### config.mk
export PLATFORM = asap7
export DESIGN_NAME = lif_spike_monitor
export DESIGN_NICKNAME = d
export VERILOG_FILES = /design/src/rtl/lif_pkg.sv /design/src/rtl/lif_isi_tracker.sv /design/src/rtl/lif_spike_monitor.sv
export SDC_FILE = /design/constraint.sdc
export NUM_CORES = 1
export LEC_CHECK = 0
export ABC_AREA = 1
export BUFFER_PORTS_ARGS = -buffer_cell BUFx2_ASAP7_75t_R
export CORE_ASPECT_RATIO = 1.5
export CORE_MARGIN = 1
export CORE_UTILIZATION = 56
export CORNER = BC
export DETAILED_ROUTE_END_ITERATION = 8
export GPL_TIMING_DRIVEN = 0
export PLACE_DENSITY_LB_ADDON = 0.12
export SKIP_LAST_GASP = 1
export SLEW_MARGIN = 20
export SYNTH_ARGS = -nofsm -noshare
export SYNTH_HDL_FRONTEND = slang
export SYNTH_SLANG_ARGS = --single-unit
### constraint.sdc
# times in ps, capacitances in fF
create_clock -name clk_i -period 290 [get_ports clk_i]
set_clock_uncertainty 5 [all_clocks]
set_input_delay 43.5 -clock clk_i [delete_from_list [all_inputs] [get_ports clk_i]]
set_output_delay 43.5 -clock clk_i [all_outputs]
set_load 0.5 [all_outputs]
### src/rtl/lif_pkg.sv
// Shared definitions for the LIF spike monitor: default result/window widths
// and the monitor FSM state encoding.
package lif_pkg;

    localparam int unsigned CNT_W_DEF = 8;
    localparam int unsigned WIN_W_DEF = 16;
    localparam int unsigned ISI_W_DEF = 16;

    typedef enum logic [0:0] {
        ST_IDLE,
        ST_RUN
    } lif_state_e;

endpackage

### src/rtl/lif_isi_tracker.sv
// Inter-spike interval tracker for one monitoring window.
//   clk_i      clock
//   rst_i      asynchronous active-high reset
//   clear_i    restart tracking (window start / monitor idle); wins over update
//   active_i   window cycle in progress
//   spike_i    spike on this cycle
//   min_nxt_o  running minimum ISI including this cycle's spike (all-ones if <2 spikes)
module lif_isi_tracker #(
    parameter int unsigned ISI_W = 16
) (
    input  logic             clk_i,
    input  logic             rst_i,
    input  logic             clear_i,
    input  logic             active_i,
    input  logic             spike_i,
    output logic [ISI_W-1:0] min_nxt_o
);

    logic             seen_q;
    logic [ISI_W-1:0] cnt_q;
    logic [ISI_W-1:0] min_q;
    logic [ISI_W-1:0] cnt_inc;

    // cnt_q holds (cycles since last spike - 1), so cnt_q + 1 is the interval.
    always_comb begin
        cnt_inc   = (cnt_q == '1) ? cnt_q : cnt_q + ISI_W'(1);
        min_nxt_o = min_q;
        if (active_i && spike_i && seen_q && (cnt_inc < min_q)) begin
            min_nxt_o = cnt_inc;
        end
    end

    always_ff @(posedge clk_i or posedge rst_i) begin
        if (rst_i) begin
            seen_q <= 1'b0;
            cnt_q  <= '0;
            min_q  <= '1;
        end else if (clear_i) begin
            seen_q <= 1'b0;
            cnt_q  <= '0;
            min_q  <= '1;
        end else if (active_i) begin
            if (spike_i) begin
                seen_q <= 1'b1;
                cnt_q  <= '0;
                min_q  <= min_nxt_o;
            end else begin
                cnt_q  <= cnt_inc;
            end
        end
    end

endmodule

### src/rtl/lif_spike_monitor.sv
// Windowed spike-rate and minimum-ISI monitor for a LIF neuron output.
//   clk_i        clock
//   rst_i        asynchronous active-high reset
//   en_i         monitor enable; dropping it discards the partial window
//   spike_i      1-cycle spike pulse
//   win_len_i    window length in cycles (0 treated as 1), sampled at window start
//   out_ready_i  consumer ready
//   out_valid_o  result valid
//   rate_o       spikes in the finished window (saturating)
//   isi_min_o    minimum ISI in the window, all-ones if fewer than two spikes
//   overrun_o    sticky: a finished window was dropped
//   win_tick_o   high on the last cycle of each window
module lif_spike_monitor import lif_pkg::*; #(
    parameter int unsigned CNT_W = CNT_W_DEF,
    parameter int unsigned WIN_W = WIN_W_DEF,
    parameter int unsigned ISI_W = ISI_W_DEF
) (
    input  logic             clk_i,
    input  logic             rst_i,
    input  logic             en_i,
    input  logic             spike_i,
    input  logic [WIN_W-1:0] win_len_i,
    input  logic             out_ready_i,
    output logic             out_valid_o,
    output logic [CNT_W-1:0] rate_o,
    output logic [ISI_W-1:0] isi_min_o,
    output logic             overrun_o,
    output logic             win_tick_o
);

    lif_state_e       state_q;
    logic [WIN_W-1:0] win_len_q;
    logic [WIN_W-1:0] win_cnt_q;
    logic [CNT_W-1:0] spike_cnt_q;
    logic [CNT_W-1:0] spike_cnt_nxt;
    logic [WIN_W-1:0] win_len_eff;
    logic [ISI_W-1:0] isi_min_nxt;
    logic             run;
    logic             last;

    always_comb begin
        run           = (state_q == ST_RUN) && en_i;
        last          = run && (win_cnt_q == win_len_q - WIN_W'(1));
        win_len_eff   = (win_len_i == '0) ? WIN_W'(1) : win_len_i;
        spike_cnt_nxt = spike_cnt_q;
        if (spike_i && (spike_cnt_q != '1)) begin
            spike_cnt_nxt = spike_cnt_q + CNT_W'(1);
        end
    end

    assign win_tick_o = last;

    // History clears whenever no window is in progress and on each window's
    // last cycle, so the next window starts fresh with no gap.
    lif_isi_tracker #(
        .ISI_W (ISI_W)
    ) u_isi (
        .clk_i     (clk_i),
        .rst_i     (rst_i),
        .clear_i   (!run || last),
        .active_i  (run),
        .spike_i   (spike_i),
        .min_nxt_o (isi_min_nxt)
    );

    always_ff @(posedge clk_i or posedge rst_i) begin
        if (rst_i) begin
            state_q     <= ST_IDLE;
            win_len_q   <= WIN_W'(1);
            win_cnt_q   <= '0;
            spike_cnt_q <= '0;
            out_valid_o <= 1'b0;
            rate_o      <= '0;
            isi_min_o   <= '0;
            overrun_o   <= 1'b0;
        end else begin
            unique case (state_q)
                ST_IDLE: begin
                    if (en_i) begin
                        state_q     <= ST_RUN;
                        win_len_q   <= win_len_eff;
                        win_cnt_q   <= '0;
                        spike_cnt_q <= '0;
                    end
                end
                ST_RUN: begin
                    if (!en_i) begin
                        state_q     <= ST_IDLE;
                        win_cnt_q   <= '0;
                        spike_cnt_q <= '0;
                    end else if (last) begin
                        win_len_q   <= win_len_eff;
                        win_cnt_q   <= '0;
                        spike_cnt_q <= '0;
                    end else begin
                        win_cnt_q   <= win_cnt_q + WIN_W'(1);
                        spike_cnt_q <= spike_cnt_nxt;
                    end
                end
                default: state_q <= ST_IDLE;
            endcase

            // A pending result that is not being taken this cycle wins over a new one.
            if (last) begin
                if (out_valid_o && !out_ready_i) begin
                    overrun_o <= 1'b1;
                end else begin
                    out_valid_o <= 1'b1;
                    rate_o      <= spike_cnt_nxt;
                    isi_min_o   <= isi_min_nxt;
                end
            end else if (out_valid_o && out_ready_i) begin
                out_valid_o <= 1'b0;
            end
        end
    end

endmodule

==> out/metrics.csv, run 1 <==
metric,value,unit
Psw,331.6,uW
Iteration-0 DRC Markers,107,
clock-pin slew on the worst setup and hold paths,20,ps
P_int,617.7,uW
Peak Freq,2903,MHz
chip height,19.05,microns
Post-synth top cells,"INVx1 (127), NAND2x1 (117), DFFASRHQNx1 (100)",
"Largest stage delay, worst path",52,ps
LEAKAGE,0.09026,uW
gpl congestion,0.5429,
global-route wire length before repair,3451,microns
cell count along the critical path,12,
largest net degree at the start of global routing,44,
ys flop type,DFFASRHQNx1,
WP data arrival,296,ps
Worst-Skew Late Latency,50,ps
Crit Path Class,register to output port,
Reg area,37.91,sq um
max-cap violations,0,
failing checks,setup timing,
clk root buf,BUFx4,
vias in the first global route,7290,
worst r2r path cells,17,
Avg Inst Size Synth,0.1394,sq um
worst-margin pin slew,73.78,ps
residual DRC count,0,
CTS tree,done,
post-synthesis async set-or-reset flop share,100.0,%
Post-Syn Area,108.6,sq um
Critical Path Sink Type,output port,
VDD IR-drop max,3638,uV
setup TNS,-2640,ps
Total GRT Usage,10.65,%
PwrDens,6737,nW/um^2
via count,7230,
Initial Util,57.20,%
Initial DRT Pass Iterations,3,
part of the power in registers,40.5,%
Synth area leaders,"DFFASRHQNx1 (35%), NAND2x1 (9.4%), OAI21x1 (6.7%), XOR2x2 (6.6%), AOI21x1 (6.6%)",
Crit path max-delay family,simple AND/OR/NAND/NOR gates,
outcome,finished with violations,
worst min-delay path class,input port to async pin,
"Min Clock Period, post-route",344.5,ps
Worst Slack Setup Final,-54.47,ps
sequential fraction of the synthesis area,34.91,%
core footprint,189.8,sq um
# diodes,0,
pre-CTS setup slack,-58.19,ps
Final Max Slew Viols,0,
"count leader, synth",INVx1,
number of distinct library cells after synthesis,33,
Clock power frac,31.5,%
register-to-register setup slack,-38,ps
Fillers,952,
Sink Count,100,
Critical-path top delay cell,DFFASRHQNx1,
port bufs,46,
"Top cell by count, worst path",BUFx6f,
top cell type's share of synthesized area,34.91,%
Area Overhead vs Synth,29.78,%
DRT Wirelength,2160,microns
H-Tree Level Count,3,
Comb power frac,28.0,%
FP Rows,62,
Finish-stage setup viols,99,
routed len/inst,1.823,microns
worst path cell trace,NAND2x2 > NOR3x2 > BUFx6f > NAND3x2 > XOR2x2 > XOR2x2 > NAND2x1 > NOR2x1 > NAND3x1 > NOR3x2 > BUFx6f > BUFx6f,
Slew HR,76.94,%
Sw Share,34.93,%
share of layout cells above drive strength 1,37.32,%
Mapped Cells,779,
HPWL Detailed,1588,microns
nets,1079,
Longest Clk Path Bufs,2,
Worst EP required,242,ps
Die Area,254.7,sq um
chip width,13.37,microns
Final Cycle Share,118.8,%
worst r2r src,win_len_q[4],
total gr overflow,0,
Crit Path Max Fanout,3,
num ports,48,
area of the multi-input gates,66.44,sq um
Fin. Hold Viols,0,
CTS Buf Count,9,
RSZ-0062 raised after global routing,true,
CP Launch Type,register,
post-route ant nets,0,
Yosys top cell by area,DFFASRHQNx1,
yosys synthesis warning count,1,
DR vias/cell,6.101,
Worst Path Buf+Inv,3,
reg2reg end,win_len_q[6],
Synth Register Bits,100,
## routing by layer
metal	up-vias	track usage [%]	wire, microns
M6	0	0	0
M4	54	1.960	96
M3	244	27.51	1393
M1	2878	-	-
M5	0	2.695	53
M7	-	0	0
M2	4054	18.50	616
## power groups by stage
stage               Combinational (uW)  Clock (uW)  Sequential, uW
detailed placement                 216           0             397
floorplan                          182           0             395
finish                             266         299             384
global route                       277         315             386
global placement                   209           0             397
CTS                                247         301             384
## repair_timing
item	CTS	global route
setup endpoints to repair	96	100
hold buffers	18	0
pin swaps	31	55
gates cloned	4	6
endpoints found under the hold margin	31	0
setup buffers	75	21
resized for setup	65	56
## cells in the final DEF, fill, tap and decap left out, types with 12 or more instances in the layout
cell,synthesis,routed
AND2x4,0,18
AND3x1,14,14
AO21x1,14,14
AOI21x1,61,61
BUFx2,16,72
BUFx3,1,71
BUFx6f,7,39
DFFASRHQNx1,100,100
INVx1,127,118
NAND2x1,117,82
NAND2x2,29,64
NAND3x1,42,33
NOR2x1,46,45
NOR2x2,12,13
NOR3x1,14,13
OAI21x1,62,62
OAI22x1,12,12
TIEHIx1,1,100
XOR2x2,45,45
## flip-flops by register name, indices dropped and copies added, names as in the netlist
register      flops
isi_min_o        16
u_isi.cnt_q      16
u_isi.min_q      16
win_cnt_q        16
win_len_q        16
rate_o            8
spike_cnt_q       8
out_valid_o       1
overrun_o         1
state_q           1
u_isi.seen_q      1
## worst reg2reg max path, stage by stage (launching register included)
cell and delay (ps):
DFFASRHQNx1 52, NAND2x2 15, NOR3x2 18, BUFx6f 18
NAND3x2 10, XOR2x2 28, XOR2x2 20, NAND2x1 11
NOR2x1 13, NAND3x1 19, NOR3x2 14, BUFx3 17
BUFx6f 15, NOR2x2 14, BUFx6f 16, BUFx12f 13
NAND2x1 10, NAND2x1 8
## per-stage QoR
| step | power [uW] | cell area, sq um | hold WS, ps | instances | util, % |
|---|---|---|---|---|---|
| after global routing | 977.6 | 140.9 | 4.523 | 1185 | 74.23 |
| final | 949.3 | 140.9 | 5.980 | 1185 | 74.23 |
| after detailed placement | 612.3 | 122.7 | 34.44 | 1050 | 64.62 |
| after floorplan | 576.8 | 115.0 | 28.53 | 878 | - |
| after global placement | 605.6 | 122.0 | 34.02 | 1048 | 64.27 |
| after CTS | 932.9 | 136.2 | 4.830 | 1161 | 71.73 |
## area by class of cell
cell class                 instances  area share, %
sequential                       100          26.90
clock buffer                      13          1.086
buffer                            24          2.763
tap                              124          2.566
multi-input combinational        521          47.15
inverter                         131          4.325
clock inverter                     1        0.05173
timing repair buffer             171          12.05
tie                              100          3.104
## logic make-up after synthesis
kind of cell	Yosys count	share of synthesized area [%]
simple gates	308	31.82
buf+inv	157	7.963
compound gates	156	16.85
flops	100	34.91
xor+xnor	54	8.044
fa+ha+maj	3	0.3626
other cells	1	0.04028
## how the worst max path moves through the flow
stage                       from           end  slack [ps]
finish              win_len_q[4]    win_tick_o         -54
global route        win_len_q[4]    win_tick_o         -67
CTS                 win_len_q[3]    win_tick_o         -57
detailed placement  win_len_q[3]  isi_min_o[2]         -58
global placement    win_len_q[3]  isi_min_o[2]         -55
floorplan           win_len_q[3]  isi_min_o[8]         -28
Power figures use the tool's default switching activity.
==> run 2: changes to the inputs <==
BUFFER_PORTS_ARGS = -buffer_cell BUFx4_ASAP7_75t_R   (was -buffer_cell BUFx2_ASAP7_75t_R)
==> run 2 against run 1 <==
  * The run still ends with setup timing unresolved
  * Non-clock buffer count shrank 6
  * Clock-buffer cell count shrank 1
  * Register-to-register slack lost 5 ps
  * First-iteration DRC count shrank 4.7%
  * Clock power is essentially flat
  * Critical path depth grew 1
  * Cell count shrank 0.42%
  * Routed wire length shrank 2.4%
==> out/metrics.csv, run 2 (synthesized netlist as in run 1, its figures left out) <==
metric,value,unit,change
Worst Slack Setup Final,-55.25,ps,-0.7767 ps
Fillers,912,,-4.2%
Comb power frac,28.1,%,about the same
DR vias/cell,6.087,,-0.23%
CP Launch Type,register,,
Initial DRT Pass Iterations,4,,+1
clk root buf,BUFx4,,
Longest Clk Path Bufs,2,,unchanged
Sw Share,35.45,%,+0.52 points
port bufs,46,,unchanged
Finish-stage setup viols,99,,unchanged
DR WL M3,1366,microns,-1.9%
PwrDens,6653,nW/um^2,-1.3%
most frequent cells in the layout,"INVx1 (120), DFFASRHQNx1 (100), TIEHIx1 (100)",,
Area Overhead vs Synth,31.27,%,
Slew HR,70.95,%,-6.0 points
share of layout cells above drive strength 1,36.55,%,-0.77 points
part of the power in registers,40.5,%,about the same
Total GRT Usage,10.48,%,-0.17 points
routed len/inst,1.786,microns,-2.0%
Worst-Skew Late Latency,50,ps,about the same
clock-pin slew on the worst setup and hold paths,20,ps,about the same
core footprint,189.8,sq um,unchanged
Die Area,254.7,sq um,unchanged
worst r2r src,win_len_q[3],,
# diodes,0,,unchanged
total gr overflow,0,,unchanged
final core utilization,75.08,%,+0.85 points
"non-filler cells, final",1180,,-0.42%
PnR Total Power,948.2,uW,-0.12%
outcome,finished with violations,,
via count,7183,,-0.65%
Sink Count,100,,unchanged
placed cell count,1050,,unchanged
nets,1073,,-0.56%
Crit Path Class,register to output port,,
HPWL Detailed,1559,microns,-1.9%
vias in the first global route,7281,,-0.12%
worst-margin pin slew,92.95,ps,+19.17 ps
Crit Path Max Fanout,3,,unchanged
DR WL M4,88,microns,-8.3%
LEAKAGE,0.09278,uW,+2.8%
max-cap violations,0,,unchanged
gpl congestion,0.5388,,-0.76%
Critical path origin,win_len_q[3],,
Peak Freq,2896,MHz,-0.23%
"commonest non-fill, non-tap cell in the layout",INVx1,,
Worst EP required,242,ps,about the same
failing checks,setup timing,,
M2 wire length,615,microns,-0.16%
post-route ant nets,0,,unchanged
DRT Wirelength,2108,microns,-2.4%
Final Cycle Share,119.1,%,+0.27 points
Iteration-0 DRC Markers,102,,-4.7%
CTS tree,done,,
residual DRC count,0,,unchanged
CTS Buf Count,9,,unchanged
P_int,612.0,uW,-0.92%
largest net degree at the start of global routing,49,,+11%
Fin. Hold Viols,0,,unchanged
Critical Path Sink Type,output port,,
worst min-delay path class,input port to register,,
Worst Hold Launch,win_len_i[2],,
Final Max Slew Viols,0,,unchanged
VDD IR-drop max,3104,uV,-15%
H-Tree Level Count,3,,unchanged
FP Rows,62,,unchanged
"Min Clock Period, post-route",345.2,ps,+0.7767 ps
Clock power frac,31.5,%,about the same
RSZ-0062 raised after global routing,true,,
Initial Util,57.20,%,unchanged
global-route wire length before repair,3416,microns,-1.0%
chip width,13.37,microns,unchanged
Psw,336.1,uW,+1.4%
chip height,19.05,microns,unchanged
WP data arrival,297,ps,about the same
num ports,48,,unchanged
==> run 2: changes by cell type in the layout (fill, tap and decap cells not counted), sizes merged <==
cell / delta
BUF: -7
INV: +2
==> run 2: power groups by stage <==
| stage | Clock, uW | Combinational (uW) | Sequential, uW |
|---|---|---|---|
| after global routing | 313 | 277 | 385 |
| after CTS | 300 | 251 | 384 |
| final | 298 | 266 | 384 |
| after detailed placement | 0 | 223 | 397 |
| after global placement | 0 | 216 | 397 |
| after floorplan | 0 | 182 | 395 |
==> run 2: timing repair <==
action	4_1_cts	5_1_grt
gates resized for setup	78	35
hold buffers	2	13
endpoints found under the setup margin	97	100
gates cloned	8	2
hold endpoints to repair	15	13
pin swaps	48	28
setup buffers	87	4
==> run 2: worst paths after layout <==
path	end	slack (ps)	cells after the start
min in group asynchronous	win_cnt_q[2]	10	3
min	win_len_q[2]	3	3
max	win_tick_o	-55	13
min reg2reg	win_cnt_q[3]	35	1
max reg2reg	isi_min_o[12]	-43	18
max in group asynchronous	u_isi.min_q[13]	148	5
==> run 2: per-layer routing <==
| layer | vias to the layer above | track usage [%] | share of wire [%] |
|---|---|---|---|
| M7 | - | 0 | 0 |
| M6 | 0 | 0 | 0.14 |
| M5 | 2 | 2.085 | 1.6 |
| M4 | 35 | 1.756 | 4.2 |
| M3 | 204 | 27.43 | 65 |
| M2 | 4077 | 18.45 | 29 |
| M1 | 2865 | - | - |
==> run 2: metrics by stage <==
stage	area [sq um]	hold slack [ps]	setup WS, ps	setup TNS (ps)
2_1_floorplan	115.0	28.53	-27.58	-923.5
3_3_place_gp	123.3	34.02	-57.48	-3109
3_5_place_dp	124.0	35.06	-59.00	-3283
4_1_cts	138.8	0.07951	-55.35	-2527
5_1_grt	142.5	0.4930	-67.67	-4170
6_report	142.5	2.962	-55.25	-3048
==> run 2: layout make-up <==
type,instances,area (sq um),area share [%]
Timing Repair Buffer,163,18.05,12.66
Tie cell,100,4.374,3.069
Multi-Input combinational cell,521,66.51,46.67
Inverter,131,6.065,4.255
Clock buffer,12,1.400,0.9820
Sequential cell,100,37.91,26.60
Buffer,26,4.359,3.059
Tap cell,124,3.616,2.537
Clock inverter,3,0.2479,0.1739
==> run 2: worst max-delay path, cell delays in order, from the launching register on <==
cell and delay, ps:
DFFASRHQNx1 51, NAND2x2 16, NOR3x2 19, NAND2x2 17
BUFx3 18, OAI21x1 8, NAND2x1 10, XOR2x2 21
NAND2x1 11, NOR2x1 14, NAND3x1 20, NOR3x2 14
BUFx6f 16, BUFx6f 11
==> run 3: changes to the inputs <==
SYNTH_HIERARCHICAL = 1   (was not set)
SYNTH_MINIMUM_KEEP_SIZE = 0   (was not set)
==> run 3 against run 2 <==
  * The flow still finishes with violations (setup timing)
  * Core utilization rose by 0.34 points
  * Clock-buffer cell count unchanged
  * Clock power grew 4%
  * Critical endpoint unchanged
  * Largest power group unchanged
==> out/metrics.csv, run 3 <==
metric,value,unit,change
Avg Inst Size Synth,0.1336,sq um,-4.2%
register-to-register setup slack,-52,ps,-8 ps
PwrDens,5913,nW/um^2,-11%
Longest Clk Path Bufs,2,,unchanged
DR WL M4,126,microns,+43%
WP data arrival,303,ps,+7 ps
post-route ant nets,0,,unchanged
DR vias/cell,6.312,,+3.7%
CTS Buf Count,9,,unchanged
Post-Syn Area,116.6,sq um,+7.4%
FP Rows,65,,+4.8%
sequential fraction of the synthesis area,32.51,%,-2.4 points
HPWL Detailed,1761,microns,+13%
Critical-path top delay cell,DFFASRHQNx1,,
Iteration-0 DRC Markers,118,,+16%
Peak Freq,2843,MHz,-1.9%
chip height,19.67,microns,+3.2%
Reg area,37.91,sq um,unchanged
VDD IR-drop max,2707,uV,-13%
residual DRC count,0,,unchanged
Sink Count,100,,unchanged
area of the multi-input gates,73.69,sq um,+11%
Synth area leaders,"DFFASRHQNx1 (33%), NAND2x1 (7.8%), AOI21x1 (7.5%), NOR2x1 (7.1%), OAI21x1 (7.1%)",,
P_int,574.7,uW,-6.1%
number of distinct library cells after synthesis,35,,+6.1%
vias in the first global route,8170,,+12%
global-route wire length before repair,3926,microns,+15%
max-cap violations,0,,unchanged
port bufs,47,,+2.2%
worst min-delay path class,input port to async pin,,
PnR Total Power,917.3,uW,-3.3%
Clock power frac,33.8,%,+2.3 points
gpl congestion,0.5438,,+0.93%
Fillers,1035,,+13%
worst path cell trace,BUFx6f > NAND2x2 > NOR2x2 > BUFx6f > XOR2x2 > XOR2x2 > NAND3x1 > NOR2x1 > NAND2x2 > NOR3x2 > BUFx12f > BUFx6f,,
Finish-stage setup viols,100,,+1.0%
Fin. Hold Viols,0,,unchanged
Critical Path Sink Type,output port,,
routed len/inst,1.906,microns,+6.7%
Crit path max-delay family,simple AND/OR/NAND/NOR gates,,
Worst Slack Setup Final,-61.80,ps,-6.550 ps
Crit Path Max Fanout,6,,+3
Yosys top cell by area,DFFASRHQNx1,,
highest routed layer,M5,,
Die Area,271.1,sq um,+6.4%
Worst EP required,242,ps,about the same
post-synthesis async set-or-reset flop share,100.0,%,unchanged
CP Launch Type,register,,
largest net degree at the start of global routing,33,,-33%
num ports,48,,unchanged
setup TNS,-2648,ps,+400.3 ps
clk root buf,BUFx4,,
Slew HR,72.93,%,+2.0 points
worst-margin pin slew,86.62,ps,-6.337 ps
Comb power frac,26.5,%,-1.6 points
Psw,342.5,uW,+1.9%
RSZ-0062 raised after global routing,true,,
nets,1210,,+13%
share of layout cells above drive strength 1,36.10,%,-0.46 points
via count,8357,,+16%
yosys synthesis warning count,33,,+32
Total GRT Usage,11.44,%,+0.96 points
Crit Path Class,register to output port,,
Worst Path Buf+Inv,4,,+1
"count leader, synth",INVx1,,
clock-pin slew on the worst setup and hold paths,23,ps,+3 ps
worst r2r src,u_isi/cnt_q[4],,
Sw Share,37.34,%,+1.9 points
outcome,finished with violations,,
reg2reg end,isi_min_o[14],,
ys flop type,DFFASRHQNx1,,
M2 wire length,750,microns,+22%
Final Cycle Share,121.3,%,+2.3 points
"Min Clock Period, post-route",351.8,ps,+6.550 ps
"commonest non-fill, non-tap cell in the layout",INVx1,,
worst r2r path cells,18,,unchanged
failing checks,setup timing,,
total gr overflow,0,,unchanged
part of the power in registers,39.7,%,-0.8 points
LEAKAGE,0.1009,uW,+8.7%
"Top cell by count, worst path",BUFx6f,,
most frequent cells in the layout,"INVx1 (139), BUFx3 (101), DFFASRHQNx1 (100), TIEHIx1 (100), NAND2x1 (89)",,
DRT Wirelength,2523,microns,+20%
H-Tree Level Count,3,,unchanged
"Largest stage delay, worst path",45,ps,-6 ps
Worst-Skew Late Latency,52,ps,+2 ps
Final Max Slew Viols,0,,unchanged
Initial DRT Pass Iterations,4,,unchanged
Mapped Cells,873,,+12%
Synth Register Bits,100,,unchanged
DR WL M3,1584,microns,+16%
Post-synth top cells,"INVx1 (149), NAND2x1 (104), DFFASRHQNx1 (100)",,
CTS tree,done,,
chip width,13.78,microns,+3.1%
top cell type's share of synthesized area,32.51,%,-2.4 points
final core utilization,75.43,%,+0.34 points
# diodes,0,,unchanged
core footprint,205.7,sq um,+8.3%
Area Overhead vs Synth,33.02,%,
Initial Util,56.70,%,-0.49 points
[run 3: cell types whose count changed after synthesis, moves of 6 or more]
cell     before  now
AO21x1       14   30
OAI22x1      12    0
AO32x1        0   15
NOR2x2       12    6
AOI21x1      61   75
NOR2x1       46   95
AND3x1       14    6
NAND2x2      29    8
AND2x2       23   37
INVx1       127  149
NOR3x1       14   30
OAI21x1      62   71
NAND2x1     117  104
[run 3: worst max path at each step]
| stage | from | end | slack, ps | cells past startpoint |
|---|---|---|---|---|
| finish | win_len_q[0] | win_tick_o | -62 | 12 |
| global route | win_len_q[0] | win_tick_o | -72 | 14 |
| CTS | win_len_q[0] | win_tick_o | -67 | 12 |
| detailed placement | u_isi/cnt_q[9] | isi_min_o[9] | -88 | 18 |
| global placement | u_isi/cnt_q[1] | isi_min_o[9] | -86 | 18 |
| floorplan | u_isi/cnt_q[1] | isi_min_o[11] | -52 | 16 |
[run 3: tightest hold or removal path: stages]
cell	delay (ps)
BUFx2	11
BUFx4	18
INVx2	15
[run 3: routing by layer]
layer | up-vias | track usage [%]
M7 | - | 0
M1 | 3278 | -
M4 | 47 | 1.928
M2 | 4734 | 19.55
M3 | 298 | 29.95
M5 | 0 | 2.779
M6 | 0 | 0
[run 3: cell families (layout without fill, tap and decap cells)]
logic type / count (synthesis) / in the layout / share of synthesized area [%]
other cells: 2 / 100 / 0.07502
fa+ha+maj: 3 / 3 / 0.3376
buf+inv: 179 / 401 / 8.927
xor+xnor: 46 / 46 / 6.339
compound gates: 196 / 196 / 18.90
flops: 100 / 100 / 32.51
simple gates: 347 / 348 / 32.91
[run 3: power groups by stage]
stage	Combinational [uW]	Sequential, uW	Clock, uW
after floorplan	160	377	0
after global placement	185	378	0
after detailed placement	192	378	0
after CTS	229	364	311
after global routing	254	365	326
final	243	364	310
[run 3: what timing repair did]
item,CTS,global route
endpoints found under the hold margin,18,3
pin swaps,100,47
hold buffers,15,3
resized for setup,102,27
setup buffers,99,34
endpoints found under the setup margin,100,100
cloned,12,1
[run 3: layout make-up]
type | instances | area share [%]
Buffer | 29 | 2.914
Clock buffer | 12 | 0.8365
Clock inverter | 4 | 0.3760
Inverter | 149 | 4.333
Multi-Input combinational cell | 593 | 47.50
Sequential cell | 100 | 24.44
Tap cell | 130 | 2.444
Tie cell | 100 | 2.820
Timing Repair Buffer | 207 | 14.33
[run 3: stage by stage]
step | setup WS (ps) | hold WS [ps] | cell area (sq um) | cells
finish | -61.80 | 5.771 | 155.1 | 1324
global route | -72.41 | 3.018 | 155.1 | 1324
CTS | -66.98 | 0.1163 | 150.9 | 1292
detailed placement | -88.31 | 39.70 | 132.4 | 1152
global placement | -86.09 | 38.89 | 131.4 | 1148
floorplan | -52.28 | 28.53 | 122.8 | 971
